--- src/rtl/mult_arbiter.sv ---
// Round-robin arbiter sharing one floating-point multiplier among NUM_REQ lanes,
// with a level start/done handshake and a watchdog that aborts a stuck multiply.
module mult_arbiter #(
  parameter int unsigned DATA_WIDTH = 32,
  parameter int unsigned NUM_REQ    = 4,
  parameter int unsigned TIMEOUT    = 64
) (
  input  logic                          clk,
  input  logic                          rst,
  input  logic [NUM_REQ-1:0]            req,
  input  logic [NUM_REQ*DATA_WIDTH-1:0] w_in,
  input  logic [NUM_REQ*DATA_WIDTH-1:0] x_in,
  output logic [NUM_REQ-1:0]            ack,
  output logic [DATA_WIDTH-1:0]         result,
  output logic                          err,
  output logic                          busy,
  output logic [$clog2(NUM_REQ)-1:0]    grant_id,
  output logic                          mul_start,
  output logic [DATA_WIDTH-1:0]         mul_w,
  output logic [DATA_WIDTH-1:0]         mul_x,
  input  logic                          mul_done,
  input  logic [DATA_WIDTH-1:0]         mul_result
);

  localparam int unsigned ID_W = $clog2(NUM_REQ);
  localparam int unsigned WD_W = $clog2(TIMEOUT + 1);

  typedef enum logic [2:0] {IDLE, ISSUE, WAIT, RELEASE, DRAIN} state_t;

  state_t             state, state_nxt;
  logic [ID_W-1:0]    rr_ptr;
  logic [ID_W-1:0]    pick_id_c;
  logic               pick_vld_c;
  int unsigned        scan_c;
  logic [WD_W-1:0]    watchdog;
  logic [WD_W-1:0]    wd_inc_c;
  logic               timeout_c;
  logic [NUM_REQ-1:0] ack_sel_c;

  // First requesting lane searching upward from rr_ptr, with wrap-around.
  always_comb begin
    pick_vld_c = 1'b0;
    pick_id_c  = '0;
    scan_c     = 0;
    for (int unsigned k = 0; k < NUM_REQ; k++) begin
      scan_c = 32'(rr_ptr) + k;
      if (scan_c >= NUM_REQ) scan_c = scan_c - NUM_REQ;
      if (!pick_vld_c && req[ID_W'(scan_c)]) begin
        pick_vld_c = 1'b1;
        pick_id_c  = ID_W'(scan_c);
      end
    end
  end

  assign wd_inc_c  = watchdog + WD_W'(1);
  assign timeout_c = (wd_inc_c == WD_W'(TIMEOUT - 1));
  assign ack_sel_c = NUM_REQ'(1) << grant_id;

  always_ff @(posedge clk or posedge rst) begin
    if (rst) state <= IDLE;
    else     state <= state_nxt;
  end

  always_comb begin
    state_nxt = state;
    case (state)
      IDLE:    if (pick_vld_c && !mul_done) state_nxt = ISSUE;
      ISSUE:   state_nxt = WAIT;
      WAIT:    if (mul_done || timeout_c) state_nxt = RELEASE;
      RELEASE: state_nxt = DRAIN;
      // The multiplier keeps done high briefly after start drops; never restart on it.
      DRAIN:   if (!mul_done) state_nxt = IDLE;
      default: state_nxt = IDLE;
    endcase
  end

  // Registered outputs, operand latch, watchdog and round-robin pointer.
  always_ff @(posedge clk or posedge rst) begin
    if (rst) begin
      rr_ptr    <= '0;
      ack       <= '0;
      err       <= 1'b0;
      result    <= '0;
      busy      <= 1'b0;
      grant_id  <= '0;
      mul_start <= 1'b0;
      mul_w     <= '0;
      mul_x     <= '0;
      watchdog  <= '0;
    end else begin
      ack       <= '0;
      err       <= 1'b0;
      busy      <= (state_nxt != IDLE);
      mul_start <= (state_nxt == ISSUE) || (state_nxt == WAIT);
      case (state)
        IDLE: begin
          if (state_nxt == ISSUE) begin
            grant_id <= pick_id_c;
            mul_w    <= w_in[pick_id_c*DATA_WIDTH +: DATA_WIDTH];
            mul_x    <= x_in[pick_id_c*DATA_WIDTH +: DATA_WIDTH];
          end
        end
        ISSUE: watchdog <= '0;
        WAIT: begin
          watchdog <= wd_inc_c;
          if (mul_done) begin
            result <= mul_result;
            ack    <= ack_sel_c;
          end else if (timeout_c) begin
            result <= '0;
            err    <= 1'b1;
            ack    <= ack_sel_c;
          end
        end
        RELEASE: rr_ptr <= (grant_id == ID_W'(NUM_REQ - 1)) ? '0 : grant_id + ID_W'(1);
        default: ;
      endcase
    end
  end

endmodule
--- config.mk ---
export PLATFORM = ihp-sg13g2
export DESIGN_NAME = mult_arbiter
export DESIGN_NICKNAME = d
export VERILOG_FILES = /design/src/rtl/mult_arbiter.sv
export SDC_FILE = /design/constraint.sdc
export NUM_CORES = 1
export LEC_CHECK = 0
export BUFFER_PORTS_ARGS = -buffer_cell sg13g2_buf_2
export CORE_AREA = 22 22 207 173
export DETAILED_ROUTE_END_ITERATION = 12
export DIE_AREA = 0 0 229 195
export GPL_TIMING_DRIVEN = 0
export PLACE_DENSITY = 0.89
export SYNTH_ARGS = -nofsm -noshare
export SYNTH_HDL_FRONTEND = slang
export SYNTH_SLANG_ARGS = --single-unit
--- constraint.sdc ---
create_clock -name clk -period 3.4 [get_ports clk]
set_clock_uncertainty 0.15 [all_clocks]
set_input_delay 0.51 -clock clk [delete_from_list [all_inputs] [get_ports clk]]
set_output_delay 0.51 -clock clk [all_outputs]
set_load 0.005 [all_outputs]
--- ihp-sg13g2_excerpts/config.mk ---
# Excerpt of ihp-sg13g2/config.mk
# A value set with ?= is a default, which the design's own settings replace.
export DONT_USE_CELLS += \
sg13g2_lgcp_1 \
sg13g2_sighold \
sg13g2_slgcp_1 \
sg13g2_dfrbp_2
export CORE_MARGIN ?= 17.5
export PLACE_DENSITY ?= 0.65
export MIN_ROUTING_LAYER    ?= Metal2
export MAX_ROUTING_LAYER    ?= Metal5
--- ihp-sg13g2_excerpts/tech.lef ---
# Excerpt of ihp-sg13g2/lef/sg13g2_tech.lef
LAYER Metal1
  TYPE ROUTING ;
  DIRECTION HORIZONTAL ;
  PITCH 0.42 ;
  WIDTH 0.16 ;
END Metal1
LAYER Metal2
  TYPE ROUTING ;
  DIRECTION VERTICAL ;
  PITCH 0.48 ;
  WIDTH 0.20 ;
END Metal2
LAYER Metal3
  TYPE ROUTING ;
  DIRECTION HORIZONTAL ;
  PITCH 0.42 ;
  WIDTH 0.20 ;
END Metal3
LAYER Metal4
  TYPE ROUTING ;
  DIRECTION VERTICAL ;
  PITCH 0.48 ;
  WIDTH 0.20 ;
END Metal4
LAYER Metal5
  TYPE ROUTING ;
  DIRECTION HORIZONTAL ;
  PITCH 0.42 ;
  WIDTH 0.20 ;
END Metal5
# Excerpt of ihp-sg13g2/lef/sg13g2_stdcell.lef
SITE CoreSite
  CLASS CORE ;
  SIZE 0.48 BY 3.78 ;
END CoreSite
--- ihp-sg13g2_excerpts/setRC.tcl ---
# Excerpt of ihp-sg13g2/setRC.tcl
# Resistance in kohm and capacitance in pF, per um of wire. Final timing uses extracted values instead.
set_layer_rc -layer Metal2 -resistance 2.53519E-03 -capacitance 1.69121E-04
set_layer_rc -layer Metal3 -resistance 1.54329E-03 -capacitance 1.82832E-04
set_layer_rc -layer Metal4 -resistance 6.31424E-04 -capacitance 1.66454E-04
set_layer_rc -layer Metal5 -resistance 6.84051E-04 -capacitance 8.57431E-05
set_wire_rc -signal -resistance 2.07259E-03 -capacitance 1.73072E-04
set_wire_rc -clock -resistance 2.48603E-03 -capacitance 1.44812E-04
--- ihp-sg13g2_excerpts/cells.lib ---
/* Parts of the Liberty data used for synthesis and timing (excerpt, values as in the source). It
   holds, for a selection of cell families, the type with the most instances after synthesis of the
   first run. It also covers part of the worst setup path after synthesis of the first run. Delay
   tables are given for some arcs of that path, cut to the rows and columns near its slews and
   loads. Where several tables fit an arc's edges, the slowest sets its delay; tables that set no
   delay on this path are left out. Further tables are examples, with their first few index points
   only. Other cells, attributes and tables are omitted. */
/* ihp-sg13g2/lib/sg13g2_stdcell_typ_1p20V_25C.lib */
library (sg13g2_stdcell_typ_1p20V_25C) {
  delay_model : table_lookup;
  capacitive_load_unit (1,pf);
  leakage_power_unit : "1pW";
  time_unit : "1ns";
  voltage_unit : "1V";
  input_threshold_pct_fall : 50;
  input_threshold_pct_rise : 50;
  nom_temperature : 25;
  nom_voltage : 1.2;
  output_threshold_pct_fall : 50;
  output_threshold_pct_rise : 50;
  slew_lower_threshold_pct_fall : 20;
  slew_lower_threshold_pct_rise : 20;
  slew_upper_threshold_pct_fall : 80;
  slew_upper_threshold_pct_rise : 80;
  operating_conditions (sg13g2_stdcell_typ_1p20V_25C) {
    process : 1;
    temperature : 25;
    voltage : 1.2;
  }
  lu_table_template (TIMING_DELAY_7x7ds1) {
    variable_1 : input_net_transition;
    variable_2 : total_output_net_capacitance;
  }
  power_lut_template (passive_POWER_7x1ds1) {
    variable_1 : input_transition_time;
  }
  cell (sg13g2_a221oi_1) {
    area : 14.5152;
    pin (Y) {
      direction : "output";
      function : "!((A1*A2)+(B1*B2)+C1)";
      timing () {
        related_pin : "B1";
        timing_sense : negative_unate;
        timing_type : combinational;
        when : "(A1 * !A2 * B2 * !C1)";
        cell_rise (TIMING_DELAY_7x7ds1) {
          index_1 ("0.0186, 0.0966");
          index_2 ("0.001, 0.0234, 0.039");
          values ( \
            "0.0954356, 0.296232, 0.433787", \
            "0.122105, 0.32595, 0.464102" \
          );
        }
      }
    }
    pin (A1) {
      direction : "input";
      capacitance : 0.00296655;
    }
    pin (A2) {
      direction : "input";
      capacitance : 0.00300247;
    }
    pin (B1) {
      direction : "input";
      capacitance : 0.00292453;
    }
    pin (B2) {
      direction : "input";
      capacitance : 0.00302059;
    }
    pin (C1) {
      direction : "input";
      capacitance : 0.0028559;
    }
  }
  cell (sg13g2_a22oi_1) {
    area : 10.8486;
    cell_leakage_power : 138.865;
    pin (Y) {
      direction : "output";
      function : "!((A1*A2)+(B1*B2))";
    }
    pin (A1) {
      direction : "input";
      capacitance : 0.00310361;
    }
    pin (A2) {
      direction : "input";
      capacitance : 0.00309569;
    }
    pin (B1) {
      direction : "input";
      capacitance : 0.00303787;
    }
    pin (B2) {
      direction : "input";
      capacitance : 0.00301539;
    }
  }
  cell (sg13g2_buf_4) {
    area : 14.5152;
    pin (X) {
      direction : "output";
      function : "A";
      timing () {
        related_pin : "A";
        timing_sense : positive_unate;
        timing_type : combinational;
        cell_rise (TIMING_DELAY_7x7ds1) {
          index_1 ("0.0966, 0.174");
          index_2 ("0.001, 0.0936");
          values ( \
            "0.112562, 0.189354", \
            "0.142069, 0.221334" \
          );
        }
      }
    }
    pin (A) {
      direction : "input";
      capacitance : 0.00370215;
    }
  }
  cell (sg13g2_dfrbpq_1) {
    area : 48.9888;
    cell_leakage_power : 510.516;
    pin (Q) {
      direction : "output";
      function : "IQ";
    }
    pin (CLK) {
      direction : "input";
      capacitance : 0.00276968;
      internal_power () {
        rise_power (passive_POWER_7x1ds1) {
          index_1 ("0.0186, 0.0966, 0.174");
          values ( \
            "0.0110468, 0.0106605, 0.0106869" \
          );
        }
      }
    }
    pin (D) {
      direction : "input";
      capacitance : 0.00141962;
    }
    pin (RESET_B) {
      direction : "input";
      capacitance : 0.00508666;
    }
    ff (IQ,IQN) {
      clear : "RESET_B'";
      clocked_on : "CLK";
      next_state : "D";
    }
  }
  cell (sg13g2_mux2_1) {
    area : 18.144;
    cell_leakage_power : 246.339;
    pin (X) {
      direction : "output";
      function : "(!S*A0)+(S*A1)";
      timing () {
        related_pin : "A0";
        timing_sense : positive_unate;
        timing_type : combinational;
        cell_fall (TIMING_DELAY_7x7ds1) {
          index_1 ("0.0186, 0.0966");
          index_2 ("0.001, 0.0234");
          values ( \
            "0.0971854, 0.171616", \
            "0.128783, 0.204304" \
          );
        }
      }
    }
    pin (A0) {
      direction : "input";
      capacitance : 0.00278055;
    }
    pin (A1) {
      direction : "input";
      capacitance : 0.00288461;
    }
    pin (S) {
      direction : "input";
      capacitance : 0.00505031;
    }
  }
  cell (sg13g2_nand2_1) {
    area : 7.2576;
    cell_leakage_power : 81.2456;
    pin (Y) {
      direction : "output";
      function : "!(A*B)";
      timing () {
        related_pin : "B";
        timing_sense : negative_unate;
        timing_type : combinational;
        cell_fall (TIMING_DELAY_7x7ds1) {
          index_1 ("0.0186, 0.0966");
          index_2 ("0.001, 0.0234");
          values ( \
            "0.0350609, 0.128175", \
            "0.0596944, 0.16506" \
          );
        }
      }
    }
    pin (A) {
      direction : "input";
      capacitance : 0.00288593;
    }
    pin (B) {
      direction : "input";
      capacitance : 0.00297812;
    }
  }
}
* Yosys cells after proc, flatten, opt, wreduce, memory -nomap -nowiden
Index checks and enable logic that the tools add are counted.
** Storage, ports and cells
- Register bits :: 117
** Operators by class
- Add/sub/neg operators :: 9
- Order comparisons :: 8
- Eq/ne operators :: 8
- Shift-type cells :: 3
- Mux-type cells :: 34
- Reductions and logical operators :: 16
** Operators by type and width (number)
- 128-bit by 8-bit variable part select with 32-bit output :: 2
- 32-bit two-way mux :: 2
- 2-bit two-way mux :: 9
- 3-bit case mux with 5 select lines :: 1
- 7-bit case mux with 2 select lines :: 1
- 2-bit by 3-bit < comparator with 1-bit output (second input constant) :: 4
- 4-bit two-way mux :: 3
- 1-bit two-way mux :: 11
- 3-bit by 2-bit equality test with 1-bit output (second input constant) :: 3
- 3-bit greater-or-equal comparator (second input constant) :: 3
- 3-bit two-way mux :: 3
- 1-bit binary-select mux with 2-bit select :: 4
- 2-bit by 1-bit subtractor with 2-bit output (second input constant) :: 4
- 7-bit by 1-bit adder with 7-bit output (second input constant) :: 1
- 7-bit by 6-bit equality test with 1-bit output (second input constant) :: 1
- 2-bit by 2-bit adder with 3-bit output (second input constant) :: 2
- 3-bit by 1-bit equality test with 1-bit output (second input constant) :: 2
- 1-bit logical AND :: 4
- 1-bit logical NOT :: 4
- 2-bit AND reduction :: 2
- 2-bit nonzero test :: 2
- 1-bit by 2-bit << shifter with 4-bit output (first input constant) :: 1
- 2-bit by 1-bit adder with 3-bit output (second input constant) :: 1
- 3-bit equality test (second input constant) :: 1
- 6 further kinds :: 7

* Longest topological paths before layout
Gate-level depths: netlist of the first run.
- Depth in word-level cells :: 19
- Depth in mapped cells :: 9
- Depth with buffers taken out :: 6

* Worst setup path after synthesis of the first run
No wires, ideal clock.
- Path kind :: input-to-reg
- Start point :: input req[0]
- End point :: register mul_w[0]
- Setup time :: 120 ps
- Arrival time :: 1344 ps
- Slack :: 1786 ps
- Stages :: 8
- Buffers on the path :: 3
- Path through :: mux2_1 > a221oi_1 > buf_4 > buf_16 > buf_16 > mux2_1 > a22oi_1 > nand2_1
** Between the ends
- Cells in the longest elaborated chain, start to end :: 17
- Elaborated cells on any way between the ends :: 28
** Ends and longest elaborated chain
- start, declared :: line 10 : input logic [NUM_REQ-1:0] req,
- branches (longest 17 deep; another with 1-bit binary-select mux with 2-bit select)
- end signal, assigned :: line 99 : mul_w <= w_in[pick_id_c*DATA_WIDTH +: DATA_WIDTH];
- end, declared :: line 19 : output logic [DATA_WIDTH-1:0] mul_w,
Several ways; the timed one is not identified. The select of a mux whose other input is x is not followed.
A chain may end at the register's enable or synchronous reset.

* Worst setup path after layout of the first run
- Start point :: register rr_ptr[1]
- End point :: register mul_x[3]
** Between the ends
- Cells in the longest elaborated chain, start to end :: 19
- Elaborated cells on any way between the ends :: 43
** Ends and longest elaborated chain
- start, declared :: line 31 : logic [ID_W-1:0] rr_ptr;
- start signal, assigned :: line 115 : RELEASE: rr_ptr <= (grant_id == ID_W'(NUM_REQ - 1)) ? '0 : grant_id + ID_W'(1);
- branches (longest 19 deep; another with 2-bit by 1-bit adder with 3-bit output)
- end signal, assigned :: line 100 : mul_x <= x_in[pick_id_c*DATA_WIDTH +: DATA_WIDTH];
- end, declared :: line 20 : output logic [DATA_WIDTH-1:0] mul_x,
Several ways; the timed one is not identified. The select of a mux whose other input is x is not followed.

* Use of the excerpt's cells after synthesis of the first run
** Instances and area
- nand2_1 :: number 137, total area 994.3 µm²
- mux2_1 :: number 130, total area 2358.7 µm²
- dfrbpq_1 :: number 117, total area 5731.7 µm²
- a22oi_1 :: number 97, total area 1052.3 µm²
- buf_4 :: number 17, total area 246.8 µm²
- a221oi_1 :: number 2, total area 29.0 µm²
- types not in the excerpt (23) :: number 151, total area 1712.8 µm²
- all cells :: number 651, total area 12125.6 µm²

* Worst setup path after synthesis of the first run, arc by arc
No wires, ideal clock.
** Launch
- Path kind :: input-to-reg
- Input arrival :: 0.5100 ns
** Arcs
- mux2_1 :: timing arc A0 -> X, edge in and out fall -> fall, input transition 0.0000 ns, load capacitance 0.0029 pF, arc delay 0.0960 ns, arrival at the output 0.6060 ns
- a221oi_1 :: timing arc B1 -> Y, edge in and out fall -> rise, input transition 0.0346 ns, load capacitance 0.0039 pF, arc delay 0.1266 ns, arrival at the output 0.7327 ns
- buf_4 :: timing arc A -> X, edge in and out rise -> rise, input transition 0.1184 ns, load capacitance 0.0348 pF, arc delay 0.1491 ns, arrival at the output 0.8818 ns
- buf_16 :: timing arc A -> X, edge in and out rise -> rise, input transition 0.0546 ns, load capacitance 0.1734 pF, arc delay 0.1077 ns, arrival at the output 0.9895 ns
- buf_16 :: timing arc A -> X, edge in and out rise -> rise, input transition 0.0575 ns, load capacitance 0.0510 pF, arc delay 0.0847 ns, arrival at the output 1.0742 ns
- mux2_1 :: timing arc S -> X, edge in and out rise -> fall, input transition 0.0283 ns, load capacitance 0.0030 pF, arc delay 0.1485 ns, arrival at the output 1.2227 ns
- a22oi_1 :: timing arc B2 -> Y, edge in and out fall -> rise, input transition 0.0346 ns, load capacitance 0.0031 pF, arc delay 0.0671 ns, arrival at the output 1.2899 ns
- nand2_1 :: timing arc B -> Y, edge in and out rise -> fall, input transition 0.0714 ns, load capacitance 0.0014 pF, arc delay 0.0537 ns, arrival at the output 1.3436 ns
** End of the path
- Arrival time :: 1.3436 ns
- Data required time :: 3.1297 ns
- Slack :: 1.7861 ns

==> results of run 1 <==
[logic make-up after synthesis]
kind of cell | Yosys count
compound gates | 132
flops | 117
mux | 130
buf+inv | 99
xor+xnor | 2
simple gates | 171
[cells in the mapped netlist, types with 6 or more instances]
cell and number:
nand2_1 137, mux2_1 130, dfrbpq_1 117, a22oi_1 97
inv_1 46, o21ai_1 21, buf_4 17, buf_2 16
buf_16 11, a21oi_1 10, nor3_1 10, nor2_1 6
[power groups by stage]
stage	registers (uW)	logic (uW)	clock network, uW
after global placement	2910	2370	0
after detailed placement	2920	2560	0
final	2920	2580	1970
after CTS	2910	2570	1970
after global routing	2950	2770	2050
after floorplan	2900	1510	0
[worst max path at each step]
stage	from	endpoint	slack, ps
final	rr_ptr[1]$_DFFE_PP0P_	mul_x[3]$_DFFE_PP0P_	980
after detailed placement	req[0]	mul_x[1]$_DFFE_PP0P_	660
after floorplan	rst	ack[0]$_DFF_PP0_	530
after CTS	rr_ptr[1]$_DFFE_PP0P_	mul_x[3]$_DFFE_PP0P_	970
after global routing	rr_ptr[1]$_DFFE_PP0P_	mul_x[3]$_DFFE_PP0P_	860
after global placement	rst	mul_w[11]$_DFFE_PP0P_	-310
[registers in the layout, indices dropped and copies added (netlist names)]
| signal | flops |
|---|---|
| grant_id | 2 |
| err | 1 |
| busy | 1 |
| result | 32 |
| mul_x | 32 |
| rr_ptr | 2 |
| ack | 4 |
| watchdog | 7 |
| mul_w | 32 |
| mul_start | 1 |
| state | 3 |
[worst max-delay path, stage by stage (launching register included)]
cell and delay [ps]:
dfrbpq_1 190, mux2_1 170, a221oi_1 140, buf_4 160
buf_16 80, buf_1 510, buf_16 210, buf_1 250
mux2_1 230, a22oi_1 70, nand2_1 100
[final cells by class]
| class | instances | area share [%] |
|---|---|---|
| clock buffers | 49 | 8.45 |
| inverters | 46 | 1.41 |
| plain buffers | 53 | 5.83 |
| multi-input cells | 435 | 28.7 |
| flip-flops and latches | 117 | 32.2 |
| clock inverters | 11 | 0.337 |
| repair buffers | 465 | 23.0 |
[per-layer routing]
layer,wire [um],share of wire (%),vias to the layer above
Metal1,-,-,3429
Metal5,17,0.041,-
Metal2,22400,54,3294
Metal4,1330,3.2,2
Metal3,17500,42,209
[through the flow]
stage | utilization [%] | total power [uW] | hold WS [ps] | instance area, um2
floorplan | - | 4410 | 113 | 12100
global placement | 57.8 | 5280 | 125 | 15700
detailed placement | 59.6 | 5480 | 135 | 16200
CTS | 65.3 | 7460 | 142 | 17800
global route | 65.3 | 7770 | 152 | 17800
finish | 65.3 | 7460 | 136 | 17800
==> metrics.txt, run 1 <==
outcome=finished with violations; failing checks=fanout limit; VDD IR max=about 4.7 mV; # Taps=0; hold_buf cts=0; Gate power share=between 30 and 40%; Seq/Total Area, Yosys=47.3%; final setup fails=0; I/O pin count=400; Hold Crit Start=rr_ptr[0]$_DFFE_PP0P_; worst hold path class=flip-flop to flip-flop; final std cells w/o fill=1176; Metal4 Track Usage GR=0.214%; XOR/XNOR Fraction of Synth Area=0.239%; most frequent cells in the layout=415 x buf_2, 137 x nand2_1, 130 x mux2_1; Worst Hold Depth=2; Multi-input gate area=5110 um2; Switch Pwr=1960 uW; htree depth=5; Syn Std Cell Area=12100 um2; initial core utilization=44.5%; Hold EP=rr_ptr[0]$_DFFE_PP0P_; FF/Latch Area=5730 um2; cells on worst reg2reg path=10; Syn Inst Count=651; largest net degree at the start of global routing=17; fill cell count=1292; Slew @ Worst Pin=672 ps; Slew HR=between 70% and 80%; GRT overflow=0; clock buffer depth=3; switch share=26.3%; Clock Sinks=117; Crit Reg-Reg Endpoint=mul_x[3]$_DFFE_PP0P_; total number of vias=6934; number of diodes=0; Crit Path Class=flip-flop to flip-flop; vias in the first global route=7073; reg2reg start=rr_ptr[1]$_DFFE_PP0P_; Routed Antenna Nets=0; first-pass GRT wire length=58.1 mm; Post-layout nets=approximately 1500; Metal3 usage in global routing=around 18%; reg-to-reg slack, setup=980 ps; Resized cells post-CTS=0; Cell Pwr Density=419 nW/um2; top cell type's share of synthesized area=47.3%; width of the die=between 200 and 250 um; syn_area_per_cell=about 19 um2; setup ws final=slightly below 1000 ps; CP startpoint kind=flip-flop; core area=27200 um2; Metal2 global-route usage=30.4%; clock power share=26.4%; post-layout min period=2420 ps; Final Max Tran Viols=0; post-CTS setup buffers=0; die area=~45000 um2; FP Rows=39; simple-gate portion of the synthesized area=11.0%; CP required=3480 ps; root buffer cell=buf_8; cell-internal power=5500 uW; Routed WL=about 41 mm; DRC=0; Via density=5.90; Place WS=661 ps; gpl congestion=0.637; commonest non-fill, non-tap cell in the layout=buf_2; top cell type by total area after synthesis=dfrbpq_1; Clock Pin Slew Worst Setup and Hold Paths=20 ps; GRT busiest layer=Metal2; Area contributors post-synth=dfrbpq_1 47%, mux2_1 19%, a22oi_1 8.7%, nand2_1 8.2%, buf_16 4.1%; Data arrival, critical path=2500 ps; share of cells above drive strength 1=42.7%; largest family of logic cells by synthesized area=multiplexers; Port Buffers=399; Die Ht=195 um; Max-Cap Viols=0; Synth Register Bits=117; max-fanout violation count=1; crit share post-route=71.1%; initial antenna violation count=0; P_leak=0.762 uW; Crit. End Element=flip-flop; Fmax=about 410 MHz; synth unique cells=29; CTS tree=done; initial drt markers=approximately 430; Worst-Skew Late Latency=360 ps; synthesis warning total=1; Final HPWL DP=approximately 35 mm; 1st-pass router iterations=5; area grow syn2layout=46.7%; Top FF cell, synth=dfrbpq_1; CP max FO=8; share of power burned in registers=39.1%; Routed WL per cell=roughly 35 um; All-Layer GR Usage=11.9%; Synth Net Count=946; Hold Fails Final Rpt=0; placed cells=1116; unrepaired setup endpoints after global routing=no; post-synthesis compound-gate area fraction=11.4%; cts bufs inserted=between 40 and 50; mux cell area share after synthesis=19.5%; Fin Setup TNS=0 ps
Note: power is estimated with default switching activity, not from simulation.
==> inputs of run 2 (changes only) <==
Clock period 3.4 ns to 2.3 ns, I/O delays scaled along.
==> metrics.txt, run 2 (synthesis results as in run 1) <==
share of cells above drive strength 1=42.4%; Total Power=around 11000 uW; total number of vias=7048; post-layout util=66.0%; Top Registers=mul_w x32, mul_x x32, result x32; CP startpoint kind=flip-flop; Slew HR=87.1%; CP required=2390 ps; largest net degree at the start of global routing=17; Cell Pwr Density=611 nW/um2; area grow syn2layout=48.3%; initial antenna violation count=0; switch share=between 20% and 30%; fill cell count=between 1000 and 1500; initial core utilization=44.5%; All-Layer GR Usage=between 10% and 20%; Switch Pwr=2880 uW; Fin Setup TNS=0 ps; Final HPWL DP=34.8 mm; cell-internal power=slightly above 8000 uW; DRC=0; Port Buffers=399; Routed WL=between 40 and 50 mm; Routed WL per cell=approximately 35 um; Max-Cap Viols=0; Crit. End Element=flip-flop; clock power share=26.3%; Fmax=around 480 MHz; Post-layout nets=1474; clock buffer depth=3; outcome=finished with violations; I/O pin count=400; Clock Sinks=approximately 120; vias in the first global route=7261; Die Ht=195 um; Gate power share=34.5%; CTS tree=done; cts bufs inserted=roughly 50; GRT overflow=0; commonest non-fill, non-tap cell in the layout=buf_2; first-pass GRT wire length=around 59 mm; Final Max Tran Viols=0; root buffer cell=buf_8; initial drt markers=just under 400; worst hold path class=input port to flip-flop; # Taps=0; Routed Antenna Nets=0; number of diodes=0; crit share post-route=89.7%; Via density=5.93; setup ws final=roughly 240 ps; post-CTS setup buffers=0; Worst-Skew Late Latency=360 ps; share of power burned in registers=about two fifths; die area=44700 um2; htree depth=5; Hold Fails Final Rpt=0; P_leak=0.749 uW; failing checks=fanout limit; max-fanout violation count=1; Slew @ Worst Pin=323 ps; gpl congestion=0.652; final setup fails=0; post-layout min period=about 2100 ps; Clock Pin Slew Worst Setup and Hold Paths=20 ps; most frequent cells in the layout=415 x buf_2, 137 x nand2_1, 130 x mux2_1; CP max FO=8; width of the die=229 um; Crit Path Class=flip-flop to flip-flop; core area=27200 um2; VDD IR max=7.38 mV; 1st-pass router iterations=5; Place WS=-300 ps; Data arrival, critical path=~2200 ps; unrepaired setup endpoints after global routing=no; FP Rows=39
-- run 2: cell types whose count changed in the layout (fill, tap and decap cells not counted) --
cell	change
buf_4	+1
inv_2	+1
dlygate4sd3_1	+11
inv_1	-1
-- run 2: power groups by stage --
stage / clock network, uW / registers, uW / logic (uW)
2_1_floorplan: 0 / 4270 / 2230
3_3_place_gp: 0 / 4290 / 3510
3_5_place_dp: 0 / 4310 / 3800
4_1_cts: 2910 / 4300 / 3800
5_1_grt: 3020 / 4360 / 4090
6_report: 2890 / 4310 / 3790
-- run 2: worst max-delay path, cell delays in order, from the launching register on --
cell	delay [ps]
dfrbpq_1	200
mux2_1	170
a221oi_1	160
buf_4	170
buf_8	90
buf_1	270
buf_8	160
buf_1	240
mux2_1	230
nand2_1	60
nand2_1	60
-- run 2: area by class of cell --
| class | count | area (um2) | share of cell area [%] |
|---|---|---|---|
| buffer | 53 | 1040 | 5.77 |
| sequential | 117 | 5730 | 31.9 |
| clock buffer | 49 | 1500 | 8.36 |
| multi-input combinational | 435 | 5110 | 28.4 |
| inverter | 46 | 252 | 1.40 |
| timing repair buffer | 477 | 4290 | 23.9 |
| clock inverter | 11 | 59.9 | 0.333 |
-- run 2: layer usage --
layer / part of all wire, % / up-vias / GRT usage [%] / wire length (um)
Metal1: - / 3454 / - / -
Metal2: 54 / 3377 / 30.7 / 22400
Metal4: 3.9 / 0 / 0.419 / 1620
Metal3: 42 / 217 / 18.1 / 17600
Metal5: 0 / - / 0 / 0
-- run 2: final timing paths --
path                                  startpoint                    end  slack [ps]  depth (start not counted)
setup / recovery           rr_ptr[1]$_DFFE_PP0P_   mul_x[0]$_DFFE_PP0P_         240                         10
hold / removal                     mul_result[3]  result[3]$_DFFE_PP0P_          20                          3
setup reg to reg           rr_ptr[1]$_DFFE_PP0P_   mul_x[0]$_DFFE_PP0P_         240                         10
hold reg to reg            rr_ptr[0]$_DFFE_PP0P_  rr_ptr[0]$_DFFE_PP0P_         130                          2
max in group asynchronous                    rst  mul_x[22]$_DFFE_PP0P_         960                          6
min in group asynchronous                    rst  mul_x[29]$_DFFE_PP0P_         210                          3
-- run 2: repair_timing --
action,4_1_cts,5_1_grt
endpoints found under the hold margin,10,1
resized for setup,1,1
setup endpoints to repair,41,1
pin swaps,0,0
hold buffers,10,1
-- run 2: stage by stage --
| step | hold slack, ps | cell area, um2 | instances |
|---|---|---|---|
| after global routing | 2.47 | 18000 | 1188 |
| after global placement | 125 | 15800 | 1050 |
| after CTS | 2.68 | 18000 | 1187 |
| after floorplan | 113 | 12100 | 651 |
| after detailed placement | 128 | 16200 | 1117 |
| final | 19.7 | 18000 | 1188 |
==> inputs of run 3 (changes only) <==
Settings changed: CAP_MARGIN set to 5, MAX_ROUTING_LAYER set to Metal4.
==> metrics.txt, run 3 (synthesis results as in run 1) <==
design area=18000 um2; initial antenna violation count=0; Routed Antenna Nets=0; Fin Setup TNS=0 ps; commonest non-fill, non-tap cell in the layout=buf_2; width of the die=229 um; Routed WL per cell=34.9 um; Hold Fails Final Rpt=0; CP max FO=8; core area=27200 um2; post-CTS setup buffers=0; clock power share=26.3%; I/O pin count=400; unrepaired setup endpoints after global routing=no; number of diodes=0; Top Registers=mul_w x32, mul_x x32, result x32; clock buffer depth=3; Port Buffers=399; FP Rows=39; CP max-delay cell=buf_1; cts bufs inserted=49; cell-internal power=8110 uW; CP required=roughly 2400 ps; crit path capture=mul_x[0]$_DFFE_PP0P_; Data arrival, critical path=2170 ps; DRC=0; vias in the first global route=7303; dominant delay contributor by cell family on the critical path=buffers and inverters; # Taps=0; htree depth=5; CP Launch Point=rr_ptr[1]$_DFFE_PP0P_; Slew HR=between 80% and 90%; largest net degree at the start of global routing=17; Routed WL=41.5 mm; total number of vias=7055; reg2reg start=rr_ptr[1]$_DFFE_PP0P_; crit share post-route=90.3%; Gate power share=34.5%; Max-Cap Viols=0; initial drt markers=421; Slew @ Worst Pin=327 ps; share of power burned in registers=39.2%; P_leak=between 0.7 and 0.8 uW; Fmax=just under 500 MHz; Cell Pwr Density=611 nW/um2; Via density=5.94; Final HPWL DP=34.8 mm; Die Ht=195 um; outcome=finished with violations; dpl cell area=16200 um2; Switch Pwr=2880 uW; max-fanout violation count=1; CP peak stage delay=280 ps; reg-to-reg slack, setup=220 ps; CP startpoint kind=flip-flop; worst hold margin=roughly 18 ps; worst path bufs/invs=5; initial core utilization=44.5%; Worst path depth=10; switch share=approximately a quarter; worst hold path class=input port to flip-flop; most frequent cells in the layout=415 x buf_2, 137 x nand2_1, 130 x mux2_1; Total Power=11000 uW; Clock Pin Slew Worst Setup and Hold Paths=20 ps; Post-layout nets=1474; Clock Sinks=117; All-Layer GR Usage=16.5%; Crit. End Element=flip-flop; Crit Reg-Reg Endpoint=mul_x[0]$_DFFE_PP0P_; Crit Path Class=flip-flop to flip-flop; share of cells above drive strength 1=between 40 and 50%; cells on worst reg2reg path=10; 1st-pass router iterations=5; post-layout min period=2080 ps; GRT overflow=0; die area=44700 um2; critical path cell sequence=mux2_1 > a221oi_1 > buf_4 > buf_8 > buf_1 > buf_8 > buf_1 > mux2_1 > nand2_1 > nand2_1; Worst-Skew Late Latency=360 ps; Final Max Tran Viols=0; final setup fails=0; root buffer cell=buf_8; first-pass GRT wire length=58.7 mm; gpl congestion=0.827; CTS tree=done; VDD IR max=roughly 7.4 mV; failing checks=fanout limit; area grow syn2layout=48.3%
run 3: per-layer routing:
metal / GRT usage (%) / routed length (um) / vias up / share of wire [%]
Metal5: - / 0 / - / 0
Metal2: 30.7 / 22500 / 3381 / 54
Metal1: - / - / 3461 / -
Metal4: 0.419 / 1400 / 0 / 3.4
Metal3: 18.1 / 17600 / 213 / 42
run 3: area by class of cell:
cell class                 instances  area [um2]
inverter                          46         252
clock buffer                      49        1500
buffer                            53        1040
timing repair buffer             477        4290
fill                            1303        9260
sequential                       117        5730
multi-input combinational        435        5110
clock inverter                    11        59.9
run 3: worst min-delay path by stage:
stage | from | endpoint | slack [ps] | depth (start not counted)
after floorplan | rr_ptr[0]$_DFFE_PP0P_ | rr_ptr[0]$_DFFE_PP0P_ | 110 | 2
final | mul_result[22] | result[22]$_DFFE_PP0P_ | 20 | 3
after CTS | mul_result[1] | result[1]$_DFFE_PP0P_ | 3 | 3
after global routing | mul_result[1] | result[1]$_DFFE_PP0P_ | 2 | 3
after global placement | rr_ptr[0]$_DFFE_PP0P_ | rr_ptr[0]$_DFFE_PP0P_ | 130 | 2
after detailed placement | rr_ptr[0]$_DFFE_PP0P_ | rr_ptr[0]$_DFFE_PP0P_ | 130 | 2
run 3: power by group through the flow:
stage | Combinational (uW) | Clock [uW] | Sequential [uW]
detailed placement | 3800 | 0 | 4310
finish | 3800 | 2890 | 4310
floorplan | 2230 | 0 | 4270
global route | 4090 | 3020 | 4360
global placement | 3510 | 0 | 4290
CTS | 3800 | 2910 | 4300
run 3: worst reg2reg max path: stages, from the launching register on:
cell and delay (ps):
dfrbpq_1 200, mux2_1 170, a221oi_1 160, buf_4 170, buf_8 90, buf_1 280, buf_8 160, buf_1 240
mux2_1 230, nand2_1 60, nand2_1 60
run 3: repair_timing:
item	CTS	global route
pin swaps	0	0
gates resized for setup	1	1
setup endpoints to repair	41	1
hold buffers	10	1
endpoints found under the hold margin	10	1
run 3: per-stage QoR:
| stage | setup WS (ps) | instances | utilization [%] |
|---|---|---|---|
| CTS | 124 | 1187 | 65.9 |
| global route | 92.7 | 1188 | 66.0 |
| global placement | 67.5 | 1050 | 57.8 |
| floorplan | 571 | 651 | - |
| finish | 223 | 1188 | 66.0 |
| detailed placement | -300 | 1117 | 59.6 |
